**src/rtl/usb_link_ctrl_p.sv**
```systemverilog
// USB link-layer transaction controller: sequences token/data/handshake phases in master or slave mode.
// Optional hardware retry accounting is built when LINK_RETRY_EN is defined.
module usb_link_ctrl_p #(
    parameter int TIMER_W = 16,
    parameter int DELAY_W = 6,
    parameter int RETRY_W = 3
) (
    input  logic               clk,
    input  logic               rst_n,
    input  logic               ms,
    input  logic               rx_pid_en,
    input  logic [3:0]         rx_pid,
    input  logic               crc5_err,
    input  logic               rx_sop_en,
    input  logic               rx_lt_eop_en,
    input  logic               crc16_err,
    input  logic               tx_con_pid_en,
    input  logic [3:0]         tx_con_pid,
    input  logic               tx_lp_eop_en,
    input  logic [TIMER_W-1:0] time_threshold,
    input  logic [DELAY_W-1:0] delay_threshold,
    input  logic [RETRY_W-1:0] max_retry,
    input  logic               time_out_clr,
    output logic               rx_data_on,
    output logic               rx_handshake_on,
    output logic               tx_data_on,
    output logic               tx_hs_on,
    output logic               d_oe,
    output logic               time_out,
    output logic [1:0]         hs_result,
    output logic               busy,
    output logic               retry_req,
    output logic               retry_exhausted
);

    localparam logic [3:0] PID_OUT   = 4'b0001;
    localparam logic [3:0] PID_IN    = 4'b1001;
    localparam logic [3:0] PID_ACK   = 4'b0010;
    localparam logic [3:0] PID_NAK   = 4'b1010;
    localparam logic [3:0] PID_STALL = 4'b1110;

    typedef enum logic [2:0] {
        S_IDLE, S_TOK, S_TX_DATA, S_RX_WAIT, S_RX_DATA, S_TX_HS, S_TURN, S_HS_WAIT
    } state_t;

    state_t             state_q, state_d, ret_q, ret_d;
    logic               ms_q, ms_d;
    logic               tok_in_q, tok_in_d;
    logic [TIMER_W-1:0] timer_q;
    logic [DELAY_W-1:0] turn_cnt_q;
    logic               d_oe_q;
    logic               start, tmo_hit, hs_valid, rx_tok, wait_match;
    logic [1:0]         hs_code;

    assign rx_tok     = rx_pid_en & ~crc5_err;
    assign wait_match = (timer_q == time_threshold);

    always_comb begin
        state_d  = state_q;
        ret_d    = ret_q;
        ms_d     = ms_q;
        tok_in_d = tok_in_q;
        start    = 1'b0;
        tmo_hit  = 1'b0;
        hs_valid = 1'b0;
        hs_code  = 2'b00;
        case (state_q)
            S_IDLE: begin
                if (ms) begin
                    if (tx_con_pid_en && (tx_con_pid == PID_OUT || tx_con_pid == PID_IN)) begin
                        state_d  = S_TOK;
                        tok_in_d = (tx_con_pid == PID_IN);
                        ms_d     = 1'b1;
                        start    = 1'b1;
                    end
                end else if (rx_tok && rx_pid == PID_IN) begin
                    state_d = S_TX_DATA;
                    ms_d    = 1'b0;
                    start   = 1'b1;
                end else if (rx_tok && rx_pid == PID_OUT) begin
                    state_d = S_RX_WAIT;
                    ms_d    = 1'b0;
                    start   = 1'b1;
                end
            end
            S_TOK: begin
                if (tx_lp_eop_en) begin
                    if (tok_in_q) begin
                        state_d = S_TURN;
                        ret_d   = S_RX_WAIT;
                    end else begin
                        state_d = S_TX_DATA;
                    end
                end
            end
            S_TX_DATA: begin
                if (tx_lp_eop_en) begin
                    state_d = S_TURN;
                    ret_d   = S_HS_WAIT;
                end
            end
            S_RX_WAIT: begin
                // A start-of-packet on the matching cycle beats the timeout.
                if (rx_sop_en) begin
                    state_d = S_RX_DATA;
                end else if (wait_match) begin
                    state_d = S_IDLE;
                    tmo_hit = 1'b1;
                end
            end
            S_RX_DATA: begin
                if (rx_lt_eop_en) begin
                    if (!crc16_err) begin
                        state_d = S_TX_HS;
                    end else if (ms_q) begin
                        state_d = S_IDLE;
                    end else begin
                        state_d = S_TURN;
                        ret_d   = S_IDLE;
                    end
                end
            end
            S_TX_HS: begin
                if (tx_lp_eop_en) begin
                    if (ms_q) begin
                        state_d = S_IDLE;
                    end else begin
                        state_d = S_TURN;
                        ret_d   = S_IDLE;
                    end
                end
            end
            S_TURN: begin
                if (turn_cnt_q == delay_threshold) state_d = ret_q;
            end
            S_HS_WAIT: begin
                if (rx_tok && (rx_pid == PID_ACK || rx_pid == PID_NAK || rx_pid == PID_STALL)) begin
                    hs_valid = 1'b1;
                    hs_code  = (rx_pid == PID_ACK) ? 2'b01 : (rx_pid == PID_NAK) ? 2'b10 : 2'b11;
                    state_d  = S_IDLE;
                end else if (wait_match) begin
                    state_d = S_IDLE;
                    tmo_hit = 1'b1;
                end
            end
            default: state_d = S_IDLE;
        endcase
    end

    always_ff @(posedge clk or negedge rst_n) begin
        if (!rst_n) begin
            state_q         <= S_IDLE;
            ret_q           <= S_IDLE;
            ms_q            <= 1'b0;
            tok_in_q        <= 1'b0;
            timer_q         <= '0;
            turn_cnt_q      <= '0;
            d_oe_q          <= 1'b0;
            rx_data_on      <= 1'b0;
            rx_handshake_on <= 1'b0;
            tx_data_on      <= 1'b0;
            tx_hs_on        <= 1'b0;
            busy            <= 1'b0;
            time_out        <= 1'b0;
            hs_result       <= 2'b00;
        end else begin
            state_q  <= state_d;
            ret_q    <= ret_d;
            ms_q     <= ms_d;
            tok_in_q <= tok_in_d;

            if (state_q == S_TURN && state_d == S_TURN) turn_cnt_q <= turn_cnt_q + 1'b1;
            else                                        turn_cnt_q <= '0;

            // Timer restarts on wait-state entry and saturates instead of wrapping.
            if ((state_d == S_RX_WAIT || state_d == S_HS_WAIT) && state_d != state_q)
                timer_q <= '0;
            else if ((state_q == S_RX_WAIT || state_q == S_HS_WAIT) && timer_q != '1)
                timer_q <= timer_q + 1'b1;

            case (state_d)
                S_TOK, S_TX_DATA, S_TX_HS: d_oe_q <= 1'b1;
                S_TURN:                    d_oe_q <= d_oe_q;
                default:                   d_oe_q <= 1'b0;
            endcase

            rx_data_on      <= (state_d == S_RX_WAIT) || (state_d == S_RX_DATA);
            rx_handshake_on <= (state_d == S_HS_WAIT);
            tx_data_on      <= (state_d == S_TX_DATA);
            tx_hs_on        <= (state_d == S_TX_HS);
            busy            <= (state_d != S_IDLE);

            if (start)         hs_result <= 2'b00;
            else if (hs_valid) hs_result <= hs_code;

            if (tmo_hit)                    time_out <= 1'b1;
            else if (time_out_clr || start) time_out <= 1'b0;
        end
    end

    assign d_oe = (state_q == S_IDLE) ? ms : d_oe_q;

`ifdef LINK_RETRY_EN
    logic [RETRY_W-1:0] retry_cnt_q;

    always_ff @(posedge clk or negedge rst_n) begin
        if (!rst_n) begin
            retry_cnt_q     <= '0;
            retry_req       <= 1'b0;
            retry_exhausted <= 1'b0;
        end else begin
            retry_req <= 1'b0;
            if (ms_q && (tmo_hit || (hs_valid && hs_code == 2'b10))) begin
                if (retry_cnt_q == max_retry) begin
                    retry_exhausted <= 1'b1;
                end else begin
                    retry_req   <= 1'b1;
                    retry_cnt_q <= retry_cnt_q + 1'b1;
                end
            end else if ((hs_valid && hs_code != 2'b10) || time_out_clr) begin
                retry_cnt_q     <= '0;
                retry_exhausted <= 1'b0;
            end
        end
    end
`else
    logic unused_retry;
    assign unused_retry    = ^max_retry;
    assign retry_req       = 1'b0;
    assign retry_exhausted = 1'b0;
`endif

endmodule

```
**config.mk**
```make
export PLATFORM = asap7
export DESIGN_NAME = usb_link_ctrl_p
export DESIGN_NICKNAME = d
export VERILOG_FILES = /design/src/rtl/usb_link_ctrl_p.sv
export SDC_FILE = /design/constraint.sdc
export NUM_CORES = 1
export LEC_CHECK = 0
export ABC_AREA = 1
export BUFFER_PORTS_ARGS = -buffer_cell BUFx2_ASAP7_75t_R
export CAP_MARGIN = 20
export CORE_ASPECT_RATIO = 0.75
export CORE_MARGIN = 1.5
export CORE_UTILIZATION = 63
export CORNER = WC
export CTS_BUF_LIST = BUFx4_ASAP7_75t_R BUFx8_ASAP7_75t_R
export DETAILED_ROUTE_END_ITERATION = 12
export PLACE_DENSITY = 0.89
export SYNTH_ARGS = -nofsm -noshare
export SYNTH_HDL_FRONTEND = slang
export SYNTH_SLANG_ARGS = --single-unit
```
**constraint.sdc**
```tcl
# times in ps, capacitances in fF
create_clock -name clk -period 960 [get_ports clk]
set_clock_uncertainty 10 [all_clocks]
set_input_delay 288 -clock clk [delete_from_list [all_inputs] [get_ports clk]]
set_output_delay 288 -clock clk [all_outputs]
set_load 1 [all_outputs]
```
After elaboration in Yosys (flattened, before gate mapping)
Cells that the tools add are included.

word-level totals
  register bits = 39
  input bits = 44
  output and inout bits = 11
  word-level logic and storage cells = 127

operators by class
  $add $sub $neg = 2
  equality and inequality tests = 32
  muxes and demuxes = 52
  bitwise operators = 2
  reductions and logical operators = 25

operators by type and width
  operator                 number
  $mux W3                  22
  $mux W16                 2
  $eq A3 B3 Y1 const B     8
  $pmux W3 S8              1
  $mux W1                  18
  $add A16 B1 Y16 const B  1
  $eq A16 B16 Y1           1
  $eq A4 B4 Y1 const B     4
  $ne A16 B16 Y1 const B   1
  $eq A3 B2 Y1 const B     4
  $ne A2 B2 Y1 const B     6
  $pmux W3 S4              1
  $mux W2                  5
  $eq A4 B1 Y1 const B     2
  $logic_and A1 B1 Y1      7
  $logic_or A1 B1 Y1       7
  $reduce_and A7 Y1        1
  $add A6 B1 Y6 const B    1
  $eq A3 B1 Y1 const B     2
  $eq A6 B6 Y1             1
  $mux W6                  1
  $reduce_and A3 Y1        2
  $reduce_bool A2 Y1       3
  $reduce_bool A3 Y1       2
  other kinds (9)          10

Longest topological paths before layout
Gate-level depths: netlist of the first run.

  depth in word-level cells = 11
  gate-level depth with buffers = 14
  gate-level depth less buffers = 13

Worst setup path after synthesis of the first run
Ideal clock, no wire load.

  kind = input port to flip-flop
  start = input delay_threshold[5]
  end = register timer_q[14]
  setup time = 39.3 ps
  arrival time = 628.8 ps
  required time = 910.7 ps
  path slack = 281.9 ps
  cell stages on the path = 11
  path buffers = 1
  cells stage by stage = XOR2x2 NAND3x2 NOR2x2 AOI21x1 NOR2x2 NAND2x2 OAI21x1 NAND2x2 BUFx12f INVx4 AOI211x1

on the way
  word-level cells in the longest chain between the ends = 7
  elaborated cells on any way between the ends = 10
  classes of those cells = 4 x eq/ne; 3 x mux; 3 x reduce/logical

RTL lines
  item                                            line  RTL
  start, declared                                 21    input logic [DELAY_W-1:0] delay_threshold,
  $eq A6 B6 Y1 (*)                                134   if (turn_cnt_q == delay_threshold) state_d = ret_q;
  $mux W3 (*)                                     134
  $pmux W3 S8 (*)                                 67    case (state_q)
  net state_d[2]                                  46    state_t state_q, state_d, ret_q, ret_d;
  $eq A3 B2 Y1 or $eq A3 B3 Y1 (tied branches)    176   if ((state_d == S_RX_WAIT || state_d == S_HS_WAIT) && state_d != state_q)
  $logic_or A1 B1 Y1                              176
  $logic_and A1 B1 Y1 (*)                         176
  $mux W16 or $reduce_bool A2 Y1 (tied branches)  -
  end signal, assigned                            179   timer_q <= timer_q + 1'b1;
  end, declared                                   49    logic [TIMER_W-1:0] timer_q;

Mark *: on every way through the listed nets, which the timed path passes. The rest lies on a longest branch.
A chain may end at the register's enable or synchronous reset.

Final worst setup path of the first run
  start = input ms
  end = output d_oe

on the way
  word-level cells in the longest chain between the ends = 1

RTL lines
  item             line  RTL
  start, declared  10    input logic ms,
  $mux W1          201   assign d_oe = (state_q == S_IDLE) ? ms : d_oe_q;
  end, declared    28    output logic d_oe,

No other way between the ends.

==> results of run 1 <==
-- final cells by class --
cell class,instances,area [sq um],area share [%]
well taps,52,1.52,3.09
multi-input cells,214,24.8,50.5
flip-flops and latches,38,14.4,29.4
repair buffers,49,3.57,7.29
clock inverters,3,0.248,0.506
inverters,49,2.26,4.61
clock buffers,5,0.510,1.04
tie cells,40,1.75,3.57
-- routing by layer --
layer / wire length (um) / up-vias / GRT usage [%]
M1: - / 1110 / -
M4: 80 / 32 / 3.15
M3: 297 / 145 / 12.6
M2: 278 / 1480 / 16.7
M7: 0 / - / 0
M5: 40 / 2 / 2.67
M6: 0 / 0 / 0
-- cell usage after synthesis, types with 2 or more instances --
cell type	number	share of area, %
INVx1	45	4.6
NAND2x1	39	8.0
DFFASRHQNx1	38	34
XOR2x2	32	12
NOR2x1	30	6.1
OAI21x1	20	5.4
AND2x2	13	2.7
NAND3x1	13	4.9
AO21x1	11	2.2
AOI21x1	9	2.5
AND3x1	8	1.6
AND4x1	5	1.2
BUFx6f	5	1.7
NAND2x2	5	1.7
OA21x2	4	0.95
OR3x1	4	0.82
AND5x1	3	0.82
AOI211x1	3	1.2
BUFx2	3	0.51
NOR2x2	3	1.0
INVx3	2	0.34
NAND3x2	2	1.4
NOR3x1	2	0.75
OR2x2	2	0.41
-- worst paths after layout --
check                        startpoint            end  cells after the start
min in group asynchronous         rst_n     timer_q[9]                      1
max in group asynchronous         rst_n  turn_cnt_q[4]                      1
setup / recovery                     ms           d_oe                      5
hold / removal             hs_result[0]   hs_result[0]                      1
setup reg to reg             timer_q[0]     timer_q[7]                     10
hold reg to reg            hs_result[0]   hs_result[0]                      1
-- cells by family (layout without fill, tap and decap cells) --
logic type                count (synthesis)  count (layout)
and+or+nand+nor                         131             131
buffers and inverters                    59             106
AOI/OAI and AO/OA                        50              50
DFF                                      38              38
xor gates and xnor gates                 33              33
other                                     2              40
-- power by group --
group          leakage (nW)  internal, W  total [W]  switching [W]
combinational           379    0.0000396  0.0000883      0.0000483
sequential             77.6    0.0000456  0.0000599      0.0000142
clock                  12.1   0.00000861  0.0000218      0.0000131
-- flip-flops by register name (all words and copies together), names as in the netlist --
name             flops
turn_cnt_q           6
ms_q                 1
rx_handshake_on      1
hs_result            2
timer_q             16
ret_q                2
time_out             1
tok_in_q             1
tx_data_on           1
busy                 1
rx_data_on           1
d_oe_q               1
state_q              3
tx_hs_on             1
-- layout by cell type, fill, tap and decap left out, types with 2 or more instances in the layout --
master,instances
BUFx2,49
INVx1,45
NAND2x1,39
DFFASRHQNx1,38
TIEHIx1,38
XOR2x2,32
NOR2x1,30
OAI21x1,20
AND2x2,13
NAND3x1,13
AO21x1,11
AOI21x1,9
AND3x1,8
AND4x1,5
NAND2x2,5
BUFx4,5
INVx3,4
OR3x1,4
OA21x2,4
NOR2x2,3
AOI211x1,3
AND5x1,3
NAND3x2,2
OR2x2,2
NOR3x1,2
TIELOx1,2
-- through the flow --
stage / setup WS [ps] / total power [W]
after global routing: 218 / 0.000177
after floorplan: 282 / 0.000140
after detailed placement: 177 / 0.000149
after global placement: 184 / 0.000147
final: 244 / 0.000170
after CTS: 244 / 0.000170
-- critical path: cells and delay by family --
| kind | cells | cell delay [ps] |
|---|---|---|
| AO/OA/AOI/OAI | 1 | 37 |
| buffers and inverters | 3 | 65 |
| AND/OR/NAND/NOR | 1 | 28 |
==> reports/qor.yml, run 1 <==
path_cells: "BUFx2 -> INVx1 -> NAND2x1 -> OA21x2 -> BUFx2"
die_w_um: 12.5
drt-total-wl_um: 697
min_path_type: "register to register"
finalCritPeriodShare_pct: 74.5
ctsResizeCount: 0
post_dp_cell_area_sq_um: 48.3
grt.total_usage_pct: 7.12
ys_types: 36
cts_hold_buf: 0
cap_violations: 0
drt_first_pass_iters: 4
drv_slew: 0
place_inst: 442
crit_top_cell: "BUFx2"
numPortBuffers: 49
drive_gt1_share_pct: 31.4
antenna_cells: 0
cts_root_buf: "BUFx4"
synth-simple-area-share_pct: 32.2
synth-async-reset-ratio_pct: 100
path_max_fanout: 2
power_density_nw_per_um2: 3470
tns_ps: 0
slew_headroom_pct: 22.6
vias: 2769
status: "finished clean"
setup_viol: 0
cp-end-kind: "output port"
cts.sinks: 38
dp_hpwl_um: 584
ys_ff_latch: 38
synth_comb_area_leader: "simple AND/OR/NAND/NOR gates"
cp.required_ps: 662
stdcell_area_sq_um: 49.0
cts_setup_buffers: 0
synth-xor-area-share_pct: 12.4
worst_pin_slew_ps: 248
grt_max_degree: 39
reg2reg_slack_ps: 246
synthCells: 313
crit_type: "input port to output port"
grt_pass1_wl_um: 1150
floorplan.initialDensity_pct: 64.2
synth_top_flop_cell: "DFFASRHQNx1"
cts_tree: "built"
max_freq_mhz: 1400
synth-warning-count: 1
timing.final.crit_period_ps: 716
synth_compound_area_share_pct: 13.2
fin_cells: 450
ioPinCount: 55
rows: 26
die_h_um: 10.1
synthAdderAreaFrac_pct: 0
p_leak_nw: 468
nNetsFinal: 441
cp-start-kind: "input port"
arrival_ps: 418
core_area_sq_um: 66.7
drtIter0Drc: 17
grt_pass1_vias: 2626
crit_path_max_incr_delay_ps: 37
ant_nets: 0
cts_made_buffers: 5
htreeDepth: 2
final_util_pct: 73.5
syn_avg_cell_area_sq_um: 0.137
critical-path-slowest-cell: "OA21x2"
fillers: 365
clockBufferDepth: 2
vdd_ir_drop_max_v: 0.00124
overflow: 0
die_area_sq_um: 127
avgViaCountPerCell: 6.15
rsz0062_at_grt: "no"
worstSkewPairLatency_ps: 82
gp_congestion: 0.532
path_clk_slew_ps: 36
hold_viol: 0
ys_seq_area_share_pct: 33.6
hold_ws_ps: 71.2
syn_to_final_growth_pct: 14.4
synth_area_sq_um: 42.8
routedWlPerCell_um: 1.55
drc_errors: 0
(Power assumes the default switching activity.)
==> run 2: changes to the inputs <==
==> config.mk (replaced) <==
export PLATFORM = asap7
export DESIGN_NAME = usb_link_ctrl_p
export DESIGN_NICKNAME = d
export VERILOG_FILES = /design/src/rtl/usb_link_ctrl_p.sv
export SDC_FILE = /design/constraint.sdc
export NUM_CORES = 1
export LEC_CHECK = 0
export ABC_AREA = 0
export BUFFER_PORTS_ARGS = -buffer_cell BUFx2_ASAP7_75t_R
export CAP_MARGIN = 20
export CORE_ASPECT_RATIO = 0.75
export CORE_MARGIN = 1.5
export CORE_UTILIZATION = 57
export CORNER = WC
export CTS_BUF_LIST = BUFx4_ASAP7_75t_R BUFx8_ASAP7_75t_R
export DETAILED_ROUTE_END_ITERATION = 12
export PLACE_DENSITY = 0.83
export SYNTH_ARGS = -nofsm -noshare
export SYNTH_HDL_FRONTEND = slang
export SYNTH_SLANG_ARGS = --single-unit
==> constraint.sdc (replaced) <==
# times in ps, capacitances in fF
create_clock -name clk -period 700 [get_ports clk]
set_clock_uncertainty 10 [all_clocks]
set_input_delay 210 -clock clk [delete_from_list [all_inputs] [get_ports clk]]
set_output_delay 210 -clock clk [all_outputs]
set_load 1 [all_outputs]
==> run 2 against run 1 <==
Utilization shrank 1.7 points. Final cell count is 14% lower. Area after synthesis shrank 17%. Routed wire length down 3.9%. Non-clock buffer count grew 2. Critical endpoint unchanged.
==> reports/qor.yml, run 2 <==
drc_errors: 0  # unchanged
ys_top_cells_by_count: "DFFASRHQNx1, XOR2x2, INVx1"
final_common_cell: "BUFx2"
htreeDepth: 2  # unchanged
nNetsFinal: 382  # -13%
cts_made_buffers: 5  # unchanged
r2r_cells: 7  # -3
numPortBuffers: 49  # unchanged
cts_hold_buf: 0  # unchanged
dp_hpwl_um: 533  # -8.9%
drtIter0Drc: 48  # +31
grt_pass1_vias: 2309  # -12%
hold_viol: 0  # unchanged
mostFrequentLayoutCells: "BUFx2, DFFASRHQNx1, TIEHIx1, XOR2x2, INVx1"
power.total_w: 0.000182  # +7.1%
timing.final.crit_period_ps: 621
slew_headroom_pct: 21.7  # -0.94 points
synthAdderAreaFrac_pct: 0  # unchanged
rows: 24  # -7.7%
synth-xor-area-share_pct: 14.4  # +2.1 points
vias: 2585  # -6.6%
clockBufferDepth: 2  # unchanged
worst_hold_startpoint: "ret_q[1]"
cp-end-kind: "output port"
fin_cells: 387  # -14%
fillers: 330  # -9.6%
overflow: 0  # unchanged
final_util_pct: 71.8  # -1.7 points
tns_ps: 0  # unchanged
min_path_type: "register to register"
die_h_um: 9.84  # -3.0%
finalCritPeriodShare_pct: 88.7
rr_startpoint: "timer_q[0]"
synth-simple-area-share_pct: 25.5  # -6.7 points
drt-total-wl_um: 670  # -3.9%
synth_area_sq_um: 35.5  # -17%
cts.sinks: 38  # unchanged
cap_violations: 0  # unchanged
cp-start-kind: "register"
path_clk_slew_ps: 33  # -3 ps
power_density_nw_per_um2: 4320  # +24%
grt_pass1_wl_um: 1080  # -6.2%
die_area_sq_um: 119  # -6.1%
worstSkewPairLatency_ps: 82  # about the same
synth-async-reset-ratio_pct: 100  # unchanged
ioPinCount: 55  # unchanged
ctsResizeCount: 0  # unchanged
core_area_sq_um: 58.8  # -12%
yosysTopAreaCell: "DFFASRHQNx1"
antenna_cells: 0  # unchanged
gp_congestion: 0.557  # +4.7%
cts_setup_buffers: 0  # unchanged
place_inst: 379  # -14%
drv_slew: 0  # unchanged
rsz0062_at_grt: "no"
cts_tree: "built"
setup_viol: 0  # unchanged
worst_pin_slew_ps: 251  # +3.00 ps
hold_path_end: "ret_q[1]"
synth-warning-count: 1  # unchanged
synthCells: 254  # -19%
routedWlPerCell_um: 1.73  # +12%
ys_ff_latch: 38  # unchanged
path_max_fanout: 12  # +10
p_leak_nw: 428  # -8.6%
synth_compound_area_share_pct: 12.8  # -0.45 points
holdPathStages: 1  # unchanged
reg_top3: "timer_q x16, turn_cnt_q x6, state_q x3"
crit_type: "register to output port"
vdd_ir_drop_max_v: 0.00188  # +51%
r2r_end: "timer_q[2]"
grt_max_degree: 39  # unchanged
drive_gt1_share_pct: 39.5  # +8.1 points
avgViaCountPerCell: 6.68  # +8.6%
cp.required_ps: 480  # -182 ps
yosysMostFrequentCell: "DFFASRHQNx1"
floorplan.initialDensity_pct: 60.5  # -3.7 points
ys_types: 31  # -14%
status: "finished clean"
cts_root_buf: "BUFx4"
reg2reg_slack_ps: 114  # -132 ps
drt_first_pass_iters: 2  # -2
die_w_um: 12.1  # -3.2%
synth_comb_area_leader: "simple AND/OR/NAND/NOR gates"
max_freq_mhz: 1610
synthTopCellsByArea: "DFFASRHQNx1, XOR2x2, AND3x1"
synth_top_area_share_pct: 40.5  # +6.9 points
ys_seq_area_share_pct: 40.5  # +6.9 points
syn_avg_cell_area_sq_um: 0.140  # +2.3%
grt.total_usage_pct: 6.92  # -0.20 points
arrival_ps: 401  # -17 ps
regMostFlops: "timer_q"
syn_to_final_growth_pct: 18.7
ant_nets: 0  # unchanged
synth_top_flop_cell: "DFFASRHQNx1"
largest_register_ffs: 16  # unchanged
-- run 2: cell families (layout without fill, tap and decap cells) --
family,count (synthesis),in the layout
buf+inv,42,89
other cells,2,40
compound gates,41,41
xor+xnor,32,32
simple gates,99,99
flops,38,38
-- run 2: worst max-delay path by stage --
stage                        to  slack (ps)  depth (start not counted)         startpoint
finish                     d_oe          79                          4         state_q[0]
global route               d_oe          65                          4         state_q[0]
CTS                        d_oe          80                          4         state_q[0]
detailed placement   timer_q[3]          47                          8  time_threshold[4]
global placement     timer_q[3]          48                          8  time_threshold[4]
floorplan           timer_q[12]          75                          8  time_threshold[4]
-- run 2: power by group --
part           switching, W  internal, W
combinational     0.0000409    0.0000427
sequential        0.0000146    0.0000519
clock             0.0000168    0.0000147
-- run 2: area by class of cell --
cell class              count  area [sq um]  share of cell area (%)
multi-input cells         172          18.7                    44.4
flip-flops and latches     38          14.4                    34.2
repair buffers             51          3.72                    8.81
tie cells                  40          1.75                    4.15
well taps                  48          1.40                    3.32
inverters                  30          1.34                    3.18
clock buffers               6         0.685                    1.62
clock inverters             2         0.146                   0.346
-- run 2: critical path: stages (launching register included) --
cell         delay (ps)
DFFASRHQNx1         151
AND3x1               79
NOR2x1               23
AO21x1               35
BUFx2                31
-- run 2: per-stage QoR --
step / cell area (sq um) / setup WS, ps / hold slack [ps]
floorplan: 37.2 / 74.5 / 77.3
global placement: 41.3 / 48.4 / 80.5
detailed placement: 41.3 / 47.1 / 82.6
CTS: 42.2 / 80.0 / 82.2
global route: 42.2 / 65.1 / 85.4
finish: 42.2 / 78.9 / 83.3
-- run 2: metal layers --
metal / wire [um] / part of all wire (%) / global-route usage (%) / vias to the layer above
M7: 0 / 0 / 0 / -
M6: 0 / 0 / 0 / 0
M5: 35 / 5.2 / 2.97 / 0
M4: 71 / 11 / 2.11 / 37
M3: 306 / 46 / 12.7 / 202
M2: 256 / 38 / 16.1 / 1371
M1: - / - / - / 975
==> run 3: changes to the inputs <==
==> constraint.sdc (replaced) <==
# times in ps, capacitances in fF
create_clock -name clk -period 620 [get_ports clk]
set_clock_uncertainty 10 [all_clocks]
set_input_delay 186 -clock clk [delete_from_list [all_inputs] [get_ports clk]]
set_output_delay 186 -clock clk [all_outputs]
set_load 1 [all_outputs]
==> run 3 against run 2 <==
Flip-flop and latch count did not move. First-iteration DRC count rose by 69%. Utilization rose by 0.87 points. Register-to-register slack got worse by 70 ps. Clock power rose by 6%. Clock-buffer cell count fell by 1. Critical path type unchanged. Critical endpoint unchanged. Largest cell class unchanged.
==> reports/qor.yml, run 3 (synthesized netlist as in run 2, its figures left out) <==
status: "finished clean"
slew_headroom_pct: 22.2  # +0.55 points
finalCritPeriodShare_pct: 93.9
place_inst: 387  # +2.1%
hold_viol: 0  # unchanged
drt-total-wl_um: 682  # +1.8%
critical-path-slowest-cell: "DFFASRHQNx1"
reg_top3: "timer_q x16, turn_cnt_q x6, state_q x3"
power.total_w: 0.000209  # +15%
mostFrequentLayoutCells: "BUFx2, DFFASRHQNx1, TIEHIx1, XOR2x2, INVx1"
drt_first_pass_iters: 2  # unchanged
drive_gt1_share_pct: 40.9  # +1.4 points
cp.required_ps: 424  # -56 ps
cp.depth: 4  # unchanged
grt.total_usage_pct: 7.09  # +0.17 points
cp-start-kind: "register"
setup_ws_ps: 37.8  # -41.1 ps
cts_root_buf: "BUFx4"
min_path_type: "register to register"
max_freq_mhz: 1720
die_h_um: 9.84  # unchanged
ctsResizeCount: 0  # unchanged
ant_nets: 0  # unchanged
dp_slack_ps: -9.68  # -56.8 ps
power_density_nw_per_um2: 4910  # +14%
cts_tree: "built"
rows: 24  # unchanged
arrival_ps: 386  # -15 ps
rsz0062_at_grt: "no"
cap_violations: 0  # unchanged
nNetsFinal: 390  # +2.1%
crit_type: "register to output port"
route.m4.wl_um: 75  # +5.6%
ioPinCount: 55  # unchanged
cp_top_family: "flip-flops"
fin_cells: 395  # +2.1%
top_layer: "M5"
die_area_sq_um: 119  # unchanged
setup_viol: 0  # unchanged
largest_register_ffs: 16  # unchanged
htreeDepth: 2  # unchanged
syn_to_final_growth_pct: 20.1
wl_m2_um: 260  # +1.6%
worstSkewPairLatency_ps: 82  # about the same
grt_pass1_wl_um: 1100  # +2.3%
path_clk_slew_ps: 37  # +4 ps
timing.final.crit_period_ps: 582
core_area_sq_um: 58.8  # unchanged
r2r_end: "timer_q[10]"
p_leak_nw: 435  # +1.7%
cp-end-kind: "output port"
crit_path_max_incr_delay_ps: 142  # -9 ps
path_cells: "AND3x1 -> NOR2x1 -> AO21x1 -> BUFx2"
die_w_um: 12.1  # unchanged
wl_m3_um: 301  # -1.6%
cts_hold_buf: 0  # unchanged
routedWlPerCell_um: 1.73  # -0.27%
drv_slew: 0  # unchanged
vias: 2628  # +1.7%
antenna_cells: 0  # unchanged
floorplan.initialDensity_pct: 60.5  # unchanged
reg2reg_slack_ps: 44  # -70 ps
cts_setup_buffers: 0  # unchanged
cp-startpoint: "state_q[2]"
path_max_fanout: 10  # -2
cts.sinks: 38  # unchanged
r2r_cells: 7  # unchanged
regMostFlops: "timer_q"
drtIter0Drc: 81  # +69%
grt_pass1_vias: 2364  # +2.4%
grt_max_degree: 39  # unchanged
vdd_ir_drop_max_v: 0.00176  # -6.3%
clockBufferDepth: 2  # unchanged
numPortBuffers: 49  # unchanged
dp_hpwl_um: 561  # +5.4%
rr_startpoint: "timer_q[2]"
cts_made_buffers: 5  # unchanged
critPathBufInv: 1  # unchanged
final_common_cell: "BUFx2"
endpoint: "d_oe"
worst_pin_slew_ps: 249  # -1.76 ps
drc_errors: 0  # unchanged
gp_congestion: 0.542  # -2.8%
avgViaCountPerCell: 6.65  # -0.40%
overflow: 0  # unchanged
[run 3: final cells by class]
cell class | instances | area (sq um)
Sequential cell | 38 | 14.4
Fill cell | 300 | 16.1
Multi-Input combinational cell | 172 | 18.7
Tap cell | 48 | 1.40
Clock inverter | 3 | 0.248
Inverter | 30 | 1.34
Clock buffer | 5 | 0.510
Timing Repair Buffer | 59 | 4.30
Tie cell | 40 | 1.75
[run 3: how the worst min path moves through the flow]
stage | startpoint | to | slack (ps) | cells past startpoint
after floorplan | ret_q[1] | ret_q[1] | 77 | 1
after global placement | ret_q[1] | ret_q[1] | 80 | 1
after detailed placement | ret_q[1] | ret_q[1] | 82 | 1
after CTS | ret_q[1] | ret_q[1] | 81 | 1
after global routing | ret_q[1] | ret_q[1] | 84 | 1
final | ret_q[1] | ret_q[1] | 82 | 1
[run 3: routing by layer]
layer | GRT usage, % | up-vias
M1 | - | 991
M2 | 16.6 | 1409
M3 | 12.7 | 186
M4 | 2.05 | 42
M5 | 3.49 | 0
M6 | 0 | 0
M7 | 0 | -
[run 3: report_power, final]
part | switching [W] | internal [W]
Sequential | 0.0000118 | 0.0000585
Clock | 0.0000201 | 0.0000133
Combinational | 0.0000521 | 0.0000532
[run 3: per-stage QoR]
stage | utilization [%] | hold WS, ps | TNS (ps) | area [sq um]
2_1_floorplan | - | 77.3 | 0 | 37.2
3_3_place_gp | 71.3 | 80.0 | -29.3 | 41.9
3_5_place_dp | 71.3 | 82.0 | -61.3 | 41.9
4_1_cts | 72.6 | 81.3 | 0 | 42.7
5_1_grt | 72.6 | 83.5 | 0 | 42.7
6_report | 72.6 | 81.7 | 0 | 42.7
